$ cat config.mk
export PLATFORM = asap7
export DESIGN_NAME = sync_fifo_prog_flat
export DESIGN_NICKNAME = d
export VERILOG_FILES = /design/src/rtl/sync_fifo_prog_if.sv /design/src/rtl/sync_fifo_prog.sv /design/src/flat_wrapper.sv
export SDC_FILE = /design/constraint.sdc
export NUM_CORES = 1
export LEC_CHECK = 0
export BUFFER_PORTS_ARGS = -buffer_cell BUFx2_ASAP7_75t_R
export CORE_AREA = 1 1 17.8 18
export CORNER = BC
export CTS_CLUSTER_SIZE = 28
export DETAILED_ROUTE_END_ITERATION = 12
export DIE_AREA = 0 0 18.8 19
export SLEW_MARGIN = 10
export SYNTH_ARGS = -nofsm -noshare
export SYNTH_HDL_FRONTEND = slang
export SYNTH_SLANG_ARGS = --single-unit
$ cat constraint.sdc
# times in ps, capacitances in fF
create_clock -name clk -period 500 [get_ports clk]
set_input_delay 50 -clock clk [delete_from_list [all_inputs] [get_ports clk]]
set_output_delay 50 -clock clk [all_outputs]
set_load 0.5 [all_outputs]
$ cat src/rtl/sync_fifo_prog_if.sv
// Handshake/status bundle for sync_fifo_prog: write port, read port, thresholds and flags.
// The FIFO connects through the slave modport; the producer/consumer side uses master.
interface sync_fifo_prog_if #(
    parameter int unsigned DATA_WIDTH = 8,
    parameter int unsigned DEPTH      = 16
);
    localparam int unsigned AW = $clog2(DEPTH);

    logic                  wr_en;
    logic [DATA_WIDTH-1:0] wr_data;
    logic                  rd_en;
    logic [DATA_WIDTH-1:0] rd_data;
    logic                  rd_valid;
    logic                  full;
    logic                  empty;
    logic [AW:0]           af_thresh;
    logic [AW:0]           ae_thresh;
    logic                  almost_full;
    logic                  almost_empty;
    logic [AW:0]           count;
    logic                  overflow;
    logic                  underflow;
    logic                  err_clr;

    modport master (
        output wr_en, wr_data, rd_en, af_thresh, ae_thresh, err_clr,
        input  rd_data, rd_valid, full, empty, almost_full, almost_empty,
               count, overflow, underflow
    );

    modport slave (
        input  wr_en, wr_data, rd_en, af_thresh, ae_thresh, err_clr,
        output rd_data, rd_valid, full, empty, almost_full, almost_empty,
               count, overflow, underflow
    );
endinterface

$ cat src/rtl/sync_fifo_prog.sv
// Single-clock FIFO with programmable almost-full/almost-empty, occupancy count and sticky errors.
// Define SYNC_FIFO_FWFT_EN for first-word-fall-through reads; default is a 1-cycle registered read.
module sync_fifo_prog #(
    parameter int unsigned DATA_WIDTH = 8,
    parameter int unsigned DEPTH      = 16,
    parameter int unsigned AW         = $clog2(DEPTH)
) (
    input  logic            clk,
    input  logic            rst,
    sync_fifo_prog_if.slave bus
);
    logic [DATA_WIDTH-1:0] mem_q [DEPTH];

    logic [AW:0] wr_ptr_q, wr_ptr_d;
    logic [AW:0] rd_ptr_q, rd_ptr_d;
    logic        overflow_q, overflow_d;
    logic        underflow_q, underflow_d;

    logic [AW:0] count_c;
    logic        full_c;
    logic        empty_c;
    logic        wr_acc_c;
    logic        rd_acc_c;

    // Extra pointer MSB disambiguates full from empty; subtraction wraps naturally.
    always_comb begin
        count_c  = wr_ptr_q - rd_ptr_q;
        full_c   = (count_c == (AW+1)'(DEPTH));
        empty_c  = (count_c == '0);
        wr_acc_c = bus.wr_en & ~full_c;
        rd_acc_c = bus.rd_en & ~empty_c;
    end

    always_comb begin
        wr_ptr_d    = wr_ptr_q;
        rd_ptr_d    = rd_ptr_q;
        overflow_d  = overflow_q & ~bus.err_clr;
        underflow_d = underflow_q & ~bus.err_clr;
        if (wr_acc_c) wr_ptr_d = wr_ptr_q + (AW+1)'(1);
        if (rd_acc_c) rd_ptr_d = rd_ptr_q + (AW+1)'(1);
        // A new error in the same cycle as err_clr wins over the clear.
        if (bus.wr_en && full_c)  overflow_d  = 1'b1;
        if (bus.rd_en && empty_c) underflow_d = 1'b1;
    end

    always_ff @(posedge clk or posedge rst) begin
        if (rst) begin
            wr_ptr_q    <= '0;
            rd_ptr_q    <= '0;
            overflow_q  <= 1'b0;
            underflow_q <= 1'b0;
        end else begin
            wr_ptr_q    <= wr_ptr_d;
            rd_ptr_q    <= rd_ptr_d;
            overflow_q  <= overflow_d;
            underflow_q <= underflow_d;
        end
    end

    // Storage is intentionally not reset.
    always_ff @(posedge clk) begin
        if (wr_acc_c) mem_q[wr_ptr_q[AW-1:0]] <= bus.wr_data;
    end

`ifdef SYNC_FIFO_FWFT_EN
    assign bus.rd_data  = mem_q[rd_ptr_q[AW-1:0]];
    assign bus.rd_valid = ~empty_c;
`else
    logic [DATA_WIDTH-1:0] rd_data_q, rd_data_d;
    logic                  rd_valid_q, rd_valid_d;

    always_comb begin
        rd_data_d  = rd_data_q;
        rd_valid_d = rd_acc_c;
        if (rd_acc_c) rd_data_d = mem_q[rd_ptr_q[AW-1:0]];
    end

    always_ff @(posedge clk or posedge rst) begin
        if (rst) begin
            rd_data_q  <= '0;
            rd_valid_q <= 1'b0;
        end else begin
            rd_data_q  <= rd_data_d;
            rd_valid_q <= rd_valid_d;
        end
    end

    assign bus.rd_data  = rd_data_q;
    assign bus.rd_valid = rd_valid_q;
`endif

    assign bus.count        = count_c;
    assign bus.full         = full_c;
    assign bus.empty        = empty_c;
    assign bus.almost_full  = (count_c >= bus.af_thresh);
    assign bus.almost_empty = (count_c <= bus.ae_thresh);
    assign bus.overflow     = overflow_q;
    assign bus.underflow    = underflow_q;
endmodule

$ cat src/flat_wrapper.sv
// flat-port wrapper written by rule: the top's interface ports become plain ports
module sync_fifo_prog_flat 
#(
    parameter int unsigned DATA_WIDTH = 8,
    parameter int unsigned DEPTH      = 16,
    parameter int unsigned AW         = $clog2(DEPTH)
)
  (clk, rst, bus_wr_en, bus_wr_data, bus_rd_en, bus_af_thresh, bus_ae_thresh, bus_err_clr, bus_rd_data, bus_rd_valid, bus_full, bus_empty, bus_almost_full, bus_almost_empty, bus_count, bus_overflow, bus_underflow);
  sync_fifo_prog_if #(.DATA_WIDTH(DATA_WIDTH), .DEPTH(DEPTH)) bus_i ();
  input  logic clk;
  input  logic rst;
  input wire logic [$bits(bus_i.wr_en)-1:0] bus_wr_en;
  input wire logic [$bits(bus_i.wr_data)-1:0] bus_wr_data;
  input wire logic [$bits(bus_i.rd_en)-1:0] bus_rd_en;
  input wire logic [$bits(bus_i.af_thresh)-1:0] bus_af_thresh;
  input wire logic [$bits(bus_i.ae_thresh)-1:0] bus_ae_thresh;
  input wire logic [$bits(bus_i.err_clr)-1:0] bus_err_clr;
  output wire logic [$bits(bus_i.rd_data)-1:0] bus_rd_data;
  output wire logic [$bits(bus_i.rd_valid)-1:0] bus_rd_valid;
  output wire logic [$bits(bus_i.full)-1:0] bus_full;
  output wire logic [$bits(bus_i.empty)-1:0] bus_empty;
  output wire logic [$bits(bus_i.almost_full)-1:0] bus_almost_full;
  output wire logic [$bits(bus_i.almost_empty)-1:0] bus_almost_empty;
  output wire logic [$bits(bus_i.count)-1:0] bus_count;
  output wire logic [$bits(bus_i.overflow)-1:0] bus_overflow;
  output wire logic [$bits(bus_i.underflow)-1:0] bus_underflow;
  assign bus_i.wr_en = bus_wr_en;
  assign bus_i.wr_data = bus_wr_data;
  assign bus_i.rd_en = bus_rd_en;
  assign bus_i.af_thresh = bus_af_thresh;
  assign bus_i.ae_thresh = bus_ae_thresh;
  assign bus_i.err_clr = bus_err_clr;
  assign bus_rd_data = bus_i.rd_data;
  assign bus_rd_valid = bus_i.rd_valid;
  assign bus_full = bus_i.full;
  assign bus_empty = bus_i.empty;
  assign bus_almost_full = bus_i.almost_full;
  assign bus_almost_empty = bus_i.almost_empty;
  assign bus_count = bus_i.count;
  assign bus_overflow = bus_i.overflow;
  assign bus_underflow = bus_i.underflow;
  sync_fifo_prog #(.DATA_WIDTH(DATA_WIDTH), .DEPTH(DEPTH), .AW(AW)) u_core (.clk(clk), .rst(rst), .bus(bus_i));
endmodule
==> flow_summary_export.csv, run 1 <==
group,metric,value,unit
status,status,"finished clean",
place,dpl.hpwl,1.515,mm
place,gp_congestion,0.5552,
global_route,grtUsageTotal,8.101,%
route,wirelength,2.359,mm
final_layout,final_util,42.17,%
clock_tree,cts_sinks,149,
final_layout,final_area,118.2,µm²
pwr,peakVddDrop,6.125,mV
place,pre_cts_ws,106.2,ps
worst_setup_path,slowest_stage,"DFFASRHQNx1",
floorplanning,fp.dieH,19,µm
place,place_area,112.9,µm²
yosys,synth_comb_area_leader,"compound AO/OA/AOI/OAI gates",
route,initialDrtViolationCount,206,
worst_setup_path,worst-path-buf-inv,3,
timing,final-hold-violation-count,0,
final_layout,mostFrequentLayoutCell,"DFFHQNx1",
timing,finalSetupTns,0,ps
floorplanning,io_pins,43,
global_route,grt_overflow,0,
worst_setup_path,worstSetupStartpointType,"flip-flop",
clock_tree,htree_levels,4,
yosys,synth_adder_area_share,1.255,%
timing,finalMaxSlewViolations,0,
route,routedWlPerCell,2.255,µm
floorplanning,start_util,39.40,%
timing,period_share,84.63,%
worst_setup_path,critPathTopFamily,"adder cells",
final_layout,num-fill-cells,1450,
job,cap_viol_max_count,0,
clock_tree,cts_setup_buffers,0,
timing,finalClockSkew,5.205,ps
worst_setup_path,endpoint_kind,"output port",
floorplanning,core_area,280.2,µm²
route,vias_per_cell,7.210,
worst_setup_path,worstPathMaxFanout,11,
yosys,synth_simple_gate_area_share,22.28,%
final_layout,layout_common_cells,"DFFHQNx1 (128), INVx1 (126), NAND2x1 (106)",
yosys,synth_seq_cells,149,
worst_hold_path,hold_path_class,"input port to flip-flop",
yosys,ys_types,35,
clock_tree,cts_tree,"built",
worst_setup_path,cp_slowest_stage_delay,67,ps
clock_tree,worstSkewPairLatency,64,ps
final_layout,syn2layout_area_growth,7.039,%
final_layout,fin_nets,933,
yosys,syn_inst,887,
route,via_count,7542,
timing,setup_violations,0,
timing,maxClockFrequency,2.363,GHz
floorplanning,row_count,62,
final_layout,antennaDiodeCount,0,
global_route,grt_pass1_vias,6712,
floorplanning,die_area,357.2,µm²
timing,maxSlewHeadroom,52.31,%
yosys,ys_seq_area_share,41.02,%
worst_setup_path,cp_cell_sequence,"INVx1 -> FAx1 -> MAJx2 -> MAJx2 -> XOR2x2 -> INVx2 -> AND3x1 -> BUFx2",
yosys,avgSynthCellArea,0.1245,µm²
final_layout,drive_gt1_share,28.52,%
yosys,synth_xor_area_share,2.060,%
global_route,grt_pass1_wl,3.610,mm
global_route,grt_max_degree,96,
pwr,p_per_area,24700,nW/µm²
place,io_buffers,42,
worst_setup_path,cp_data_arrival_time,373,ps
route,drc,0,
yosys,synth_compound_gate_area_share,22.90,%
floorplanning,die_x,18.80,µm
clock_tree,clkTransAtPathRegs,12,ps
route,postRouteAntennaNets,0,
clock_tree,numCtsBuffers,17,
timing,rsz0062_at_grt,"no",
clock_tree,cts.path.max_buffers,2,
route,dr.pass1.iters,4,
timing,fin_ws,76.87,ps
clock_tree,clockRootBuffer,"BUFx4",
yosys,synthesis.area,110.4,µm²
timing,tightest_slew,152.6,ps
worst_setup_path,cp.required,450,ps
worst_setup_path,cpMostUsedCell,"MAJx2",
pwr,p_leak,69.55,nW
yosys,ys.warnings.count,1,
worst_setup_path,crit_type,"flip-flop to output port",
timing,min_period,423.1,ps
path summary, 6_finish.rpt:
check / start / endpoint / slack [ps] / cells past startpoint
max: u_core.wr_ptr_q[1] / bus_full / 77 / 8
min: bus_err_clr / u_core.bus.underflow / 7 / 3
max reg2reg: u_core.rd_ptr_q[0] / u_core.mem_q[5][2] / 112 / 12
min reg2reg: u_core.wr_ptr_q[4] / u_core.wr_ptr_q[4] / 43 / 1
max in group asynchronous: rst / u_core.bus.overflow / 454 / 2
min in group asynchronous: rst / u_core.rd_ptr_q[2] / 19 / 2
metrics by stage:
step	hold WS (ps)	power [mW]	cells
2_1_floorplan	40.36	2.357	907
3_3_place_gp	41.93	2.498	1013
3_5_place_dp	42.67	2.502	1013
4_1_cts	3.871	2.925	1046
5_1_grt	3.510	3.014	1046
6_report	6.997	2.919	1046
synth_stat cells:
master | n | area (µm²)
AND2x2 | 5 | 0.4374
AND3x1 | 91 | 7.961
AND4x2 | 1 | 0.1166
AO21x1 | 92 | 8.048
AO21x2 | 2 | 0.2041
AO22x1 | 2 | 0.2624
AO31x2 | 6 | 1.400
AOI221x1 | 1 | 0.2041
AOI22x1 | 1 | 0.1458
BUFx2 | 50 | 3.645
BUFx3 | 4 | 0.3499
BUFx4f | 4 | 0.4666
BUFx6f | 9 | 1.312
DFFASRHQNx1 | 21 | 7.961
DFFHQNx1 | 128 | 37.32
FAx1 | 1 | 0.2041
INVx1 | 126 | 5.511
INVx2 | 3 | 0.1750
INVx3 | 1 | 0.07290
MAJx2 | 9 | 1.181
NAND2x1 | 106 | 9.273
NAND2x2 | 3 | 0.4374
NOR2x1 | 8 | 0.6998
NOR2x2 | 2 | 0.2916
OA211x2 | 59 | 6.882
OA21x2 | 72 | 7.348
OA31x2 | 2 | 0.4374
OAI21x1 | 3 | 0.3499
OR2x2 | 4 | 0.3499
OR3x1 | 47 | 4.112
OR4x1 | 9 | 0.9185
TIEHIx1 | 1 | 0.04374
XNOR2x1 | 2 | 0.3499
XNOR2x2 | 8 | 1.283
XOR2x2 | 4 | 0.6415
metal layers:
| layer | vias to the layer above | track usage [%] | routed length, µm |
|---|---|---|---|
| M1 | 2972 | - | - |
| M2 | 4168 | 19.92 | 1003 |
| M3 | 344 | 16.09 | 1164 |
| M4 | 56 | 1.644 | 142 |
| M5 | 2 | 1.846 | 46 |
| M6 | 0 | 0 | 1 |
| M7 | - | 0 | 0 |
state kept, by name, indices dropped and copies added, names as in the netlist:
name                  cells
u_core.mem_q            128
u_core.bus.rd_data        8
u_core.rd_ptr_q           5
u_core.wr_ptr_q           5
u_core.bus.overflow       1
u_core.bus.rd_valid       1
u_core.bus.underflow      1
power by group:
part | total [mW] | internal, mW | switching, mW
logic | 1.50 | 0.747 | 0.757
clock network | 0.429 | 0.229 | 0.200
registers | 0.986 | 0.852 | 0.134
total | 2.92 | 1.83 | 1.09
worst min-delay path, stage by stage:
cell	delay [ps]
BUFx2	10
INVx1	5
AO22x1	16
final cells by class:
class,count,area (µm²),area share (%)
tie cells,21,0.9185,0.7773
well taps,124,3.616,3.060
inverters,130,5.759,4.874
clock inverters,12,1.356,1.147
repair buffers,50,3.864,3.270
clock buffers,20,3.835,3.245
multi-input cells,540,53.54,45.31
flip-flops and latches,149,45.29,38.32
logic make-up after synthesis:
logic type               count (synthesis)
AO/OA/AOI/OAI                          240
XOR/XNOR                                14
adder cells (fa/ha/maj)                 10
buffers and inverters                  197
flip-flops                             149
other                                    1
AND/OR/NAND/NOR                        276
timing repair:
action	in CTS	in global routing
hold buffers	1	0
gates resized for setup	0	0
endpoints found under the hold margin	1	0
(Power assumes the default switching activity.)
==> run 2: changes to the inputs <==
ABC_AREA = 1   (was unset)
CORE_AREA = 1 1 19.9 20.1   (was 1 1 17.8 18)
DIE_AREA = 0 0 20.9 21.1   (was 0 0 18.8 19)
clock period = 380 ps   (was 500 ps; I/O delays follow)
==> flow_summary_export.csv, run 2 <==
group,metric,value,unit
status,status,"finished clean",
timing,rsz0062_at_grt,"no",
final_layout,drive_gt1_share,17.77,%
timing,final-hold-violation-count,0,
final_layout,antennaDiodeCount,0,
worst_setup_path,worstSetupStartpointType,"flip-flop",
clock_tree,cts.path.max_buffers,2,
worst_setup_path,cp_data_arrival_time,404,ps
yosys,avgSynthCellArea,0.1280,µm²
route,dr.pass1.iters,4,
final_layout,syn2layout_area_growth,7.076,%
clock_tree,cts_resized,0,
yosys,synth_area_leaders,"DFFHQNx1 (26%), NAND3x1 (15%), OAI21x1 (12%)",
worst_setup_path,ff2ff_path_depth,11,
clock_tree,cts_tree,"built",
worst_setup_path,cp-startpoint,"u_core.wr_ptr_q[1]",
worst_setup_path,critPathTopFamily,"compound AO/OA/AOI/OAI gates",
place,io_buffers,42,
final_layout,mostFrequentLayoutCell,"INVx1",
global_route,grtUsageTotal,8.354,%
route,routedWlPerCell,2.311,µm
route,via_count,9133,
route,drc,0,
worst_setup_path,cp_slowest_stage_delay,65,ps
floorplanning,start_util,39.68,%
worst_setup_path,slowest_stage,"DFFASRHQNx1",
floorplanning,fp.dieH,21.10,µm
yosys,yosysMostFrequentCell,"INVx1",
worst_setup_path,cp.required,432,ps
yosys,ys_seq_area_share,32.04,%
pwr,total_power,4.421,mW
floorplanning,die_x,20.90,µm
pwr,p_leak,86.90,nW
route,postRouteAntennaNets,0,
timing,maxClockFrequency,2.843,GHz
yosys,ys_top_cells_by_count,"INVx1 (166), NAND2x1 (151), OAI21x1 (150)",
clock_tree,numCtsBuffers,17,
floorplanning,io_pins,43,
final_layout,final_area,151.4,µm²
place,placed_cells,1252,
route,wirelength,2.976,mm
route,vias_per_cell,7.091,
global_route,grt_overflow,0,
global_route,grt_max_degree,44,
clock_tree,htree_levels,4,
yosys,synthArstFlopShare,14.09,%
timing,finalClockSkew,4.125,ps
clock_tree,worstSkewPairLatency,64,ps
yosys,syn_inst,1104,
final_layout,num-fill-cells,1786,
clock_tree,clockRootBuffer,"BUFx4",
timing,finalSetupTns,0,ps
yosys,synth_top_area_cell,"DFFHQNx1",
worst_setup_path,crit_path_end,"u_core.mem_q[12][1]",
timing,min_period,351.7,ps
final_layout,multi_input_area,79.61,µm²
worst_setup_path,r2r-start,"u_core.wr_ptr_q[1]",
timing,setup_violations,0,
worst_hold_path,hold_path_class,"input port to async pin",
global_route,grt_pass1_vias,8504,
timing,period_share,92.55,%
timing,tightest_slew,143.1,ps
pwr,p_per_area,29210,nW/µm²
worst_setup_path,crit_cells,11,
floorplanning,die_area,441.0,µm²
clock_tree,cts_sinks,149,
final_layout,ff_latch_area,45.29,µm²
worst_setup_path,rrSetupSlack,28,ps
yosys,yosysTopAreaCellShare,26.41,%
yosys,ys.flop_type,"DFFHQNx1",
floorplanning,core_area,356.2,µm²
worst_setup_path,cp_cell_sequence,"INVx4 -> FAx1 -> INVx1 -> OAI21x1 -> AOI21x1 -> XNOR2x2 -> AOI21x1 -> NAND2x2 -> BUFx6f -> OAI21x1 -> NAND2x1",
place,place_area,145.0,µm²
final_layout,layout_common_cells,"INVx1 (166), NAND2x1 (151), OAI21x1 (150)",
yosys,ys_types,33,
timing,maxSlewHeadroom,55.27,%
timing,finalMaxSlewViolations,0,
worst_setup_path,worst-path-buf-inv,3,
place,gp_congestion,0.5512,
final_layout,final_util,42.49,%
clock_tree,cts_setup_buffers,0,
route,initialDrtViolationCount,122,
yosys,synthesis.area,141.4,µm²
floorplanning,row_count,70,
final_layout,largest_register_ffs,128,
clock_tree,hold_buffers,4,
worst_setup_path,worst_r2r_endpoint,"u_core.mem_q[12][1]",
pwr,peakVddDrop,8.461,mV
job,cap_viol_max_count,0,
worst_setup_path,worstPathMaxFanout,16,
worst_setup_path,endpoint_kind,"flip-flop",
clock_tree,clkTransAtPathRegs,13,ps
worst_setup_path,crit_type,"flip-flop to flip-flop",
global_route,grt_pass1_wl,4.648,mm
final_layout,stdcell_count,1288,
yosys,ys.warnings.count,1,
place,dpl.hpwl,1.938,mm
yosys,synth_seq_cells,149,
final_layout,fin_nets,1159,
run 2: final cells by class:
class                      instances  share of cell area, %
tap                              140                  2.697
multi-input combinational        687                  52.60
clock inverter                    10                 0.7706
sequential                       149                  29.92
clock buffer                      22                  3.217
inverter                         173                  5.086
tie                               21                 0.6069
timing repair buffer              86                  5.105
run 2: worst register-to-register path: cells and delay by family (launching register included):
kind | cells | stage delay [ps]
compound gates | 4 | 84
simple gates | 2 | 69
buf+inv | 3 | 68
flops | 1 | 65
xor+xnor | 1 | 31
fa+ha+maj | 1 | 25
run 2: cells by family after synthesis:
kind of cell	synth area share (%)
and+or+nand+nor	31.36
adders and majority gates	0.3301
AOI/OAI and AO/OA	23.50
xor gates and xnor gates	1.135
buffers and inverters	11.61
DFF	32.04
other	0.03094
run 2: how the worst min path moves through the flow:
stage / startpoint / end / slack [ps] / cells past startpoint
floorplan: u_core.mem_q[10][4] / u_core.mem_q[10][4] / 41 / 3
global placement: u_core.mem_q[6][5] / u_core.mem_q[6][5] / 42 / 3
detailed placement: u_core.mem_q[2][0] / u_core.mem_q[2][0] / 42 / 3
CTS: bus_wr_en / u_core.bus.overflow / 3 / 3
global route: bus_wr_en / u_core.bus.overflow / 1 / 3
finish: rst / u_core.bus.rd_data[6] / 3 / 2
run 2: routing by layer:
| layer | GRT usage, % | routed length (µm) |
|---|---|---|
| M6 | 0 | 0 |
| M2 | 20.38 | 1252 |
| M4 | 2.303 | 200 |
| M3 | 16.73 | 1489 |
| M7 | 0 | 0 |
| M5 | 1.180 | 33 |
run 2: power breakdown:
part           switching [mW]  internal (mW)  total (mW)
combinational            1.63          0.897        2.52
sequential              0.141           1.10        1.24
clock                   0.272          0.382       0.653
total                    2.04           2.38        4.42
run 2: per-stage QoR:
step / setup slack, ps / hold WS (ps)
global route: 16.02 / 1.155
detailed placement: 29.01 / 41.99
floorplan: 85.38 / 40.68
finish: 28.29 / 3.445
global placement: 27.56 / 41.70
CTS: 31.18 / 2.514
==> run 3: changes to the inputs <==
BUFFER_PORTS_ARGS = -buffer_cell BUFx4_ASAP7_75t_R   (was -buffer_cell BUFx2_ASAP7_75t_R)
==> flow_summary_export.csv, run 3 (synthesized netlist as in run 2, its figures left out) <==
group,metric,value,unit
pwr,peakVddDrop,10.67,mV
clock_tree,htree_levels,4,
global_route,grtUsageTotal,8.320,%
clock_tree,cts.path.max_buffers,2,
final_layout,antennaDiodeCount,0,
global_route,grt_pass1_wl,4.610,mm
clock_tree,cts_sinks,149,
worst_setup_path,crit_type,"flip-flop to flip-flop",
route,postRouteAntennaNets,0,
place,dpl.hpwl,1.895,mm
timing,final-hold-violation-count,0,
worst_hold_path,hold_path_class,"input port to flip-flop",
route,via_count,9262,
final_layout,syn2layout_area_growth,7.798,%
final_layout,fin_nets,1155,
pwr,p_per_area,29570,nW/µm²
place,gp_congestion,0.5523,
timing,tightest_slew,174.4,ps
floorplanning,io_pins,43,
worst_setup_path,cp.required,433,ps
place,pre_cts_ws,31.72,ps
clock_tree,cts_tree,"built",
route,drc,0,
worst_setup_path,endpoint_kind,"flip-flop",
timing,finalClockSkew,3.889,ps
floorplanning,die_area,441.0,µm²
worst_setup_path,cp_slowest_stage_delay,64,ps
job,cap_viol_max_count,0,
timing,setup_violations,0,
clock_tree,clkTransAtPathRegs,13,ps
worst_setup_path,slowest_stage,"DFFASRHQNx1",
clock_tree,numCtsBuffers,17,
floorplanning,fp.dieH,21.10,µm
route,routedWlPerCell,2.326,µm
timing,maxClockFrequency,2.872,GHz
timing,finalSetupTns,0,ps
floorplanning,die_x,20.90,µm
floorplanning,row_count,70,
clock_tree,worstSkewPairLatency,63,ps
floorplanning,core_area,356.2,µm²
worst_setup_path,worstSetupStartpointType,"flip-flop",
route,dr.pass1.iters,4,
global_route,grt_max_degree,56,
final_layout,largest_register_ffs,128,
timing,min_period,348.2,ps
global_route,grt_pass1_vias,8241,
timing,maxSlewHeadroom,45.50,%
global_route,grt_overflow,0,
worst_setup_path,rrSetupSlack,32,ps
timing,fin_ws,31.76,ps
place,io_buffers,42,
worst_setup_path,worstPathMaxFanout,15,
final_layout,mostFrequentLayoutCell,"INVx1",
route,initialDrtViolationCount,150,
final_layout,layout_common_cells,"INVx1 (166), NAND2x1 (151), OAI21x1 (150)",
route,wirelength,2.986,mm
worst_setup_path,cp_data_arrival_time,401,ps
timing,period_share,91.64,%
route,vias_per_cell,7.213,
pwr,p_leak,88.19,nW
floorplanning,start_util,39.68,%
timing,finalMaxSlewViolations,0,
status,status,"finished clean",
worst_setup_path,cp_cell_sequence,"INVx4 -> FAx1 -> INVx1 -> OAI21x1 -> AOI21x1 -> XNOR2x2 -> AOI21x1 -> NAND2x2 -> BUFx3 -> OAI21x1 -> NAND2x1",
final_layout,num-fill-cells,1730,
timing,rsz0062_at_grt,"no",
clock_tree,clockRootBuffer,"BUFx4",
final_layout,drive_gt1_share,17.48,%
[run 3: worst max-delay path: cells and delay by family, from the launching register on]
kind,cells,cell delay (ps)
xor+xnor,1,32
flops,1,64
buf+inv,3,68
compound gates,4,79
simple gates,2,59
fa+ha+maj,1,24
[run 3: report_power, final]
group	total, mW	internal (mW)	switching [mW]	leakage [nW]
combinational	2.55	0.931	1.62	59.4
sequential	1.25	1.10	0.143	22.7
clock	0.704	0.445	0.259	6.04
[run 3: metrics by stage]
stage	util (%)	hold WS (ps)	cells	total power [mW]	area, µm²
2_1_floorplan	-	40.68	1124	3.496	142.2
3_3_place_gp	40.91	41.49	1248	3.813	145.7
3_5_place_dp	40.91	41.85	1248	3.819	145.7
4_1_cts	42.78	6.724	1284	4.516	152.4
5_1_grt	42.78	6.168	1284	4.661	152.4
6_report	42.78	8.094	1284	4.505	152.4
[run 3: repair_timing]
item	in CTS	in global routing
hold endpoints to repair	2	0
setup buffers	0	0
resized for setup	0	0
hold buffers	4	0
[run 3: path summary, 6_finish.rpt]
check / cells past startpoint / end / startpoint
worst min-delay path: 4 / u_core.bus.overflow / bus_err_clr
max in group asynchronous: 2 / u_core.wr_ptr_q[0] / rst
worst max register to register: 11 / u_core.mem_q[9][0] / u_core.wr_ptr_q[1]
worst min register to register: 3 / u_core.mem_q[10][4] / u_core.mem_q[10][4]
min in group asynchronous: 2 / u_core.bus.rd_data[5] / rst
worst max-delay path: 11 / u_core.mem_q[9][0] / u_core.wr_ptr_q[1]
[run 3: metal layers]
metal  vias up  global-route usage [%]  wire length, µm
M7           -                       0                0
M6           0                       0                0
M5           0                   1.252               33
M4          33                   1.789              203
M3         367                   16.37             1443
M2        5305                   21.07             1305
M1        3557                       -                -
[run 3: cell type report]
cell class                      count  area (µm²)  area share [%]
Clock inverter                      6      0.5103          0.3349
Tap cell                          140       4.082           2.679
Timing Repair Buffer               82       8.427           5.531
Sequential cell                   149       45.29           29.72
Multi-Input combinational cell    687       79.61           52.24
Clock buffer                       26       5.847           3.837
Inverter                          173       7.698           5.052
Tie cell                           21      0.9185          0.6028
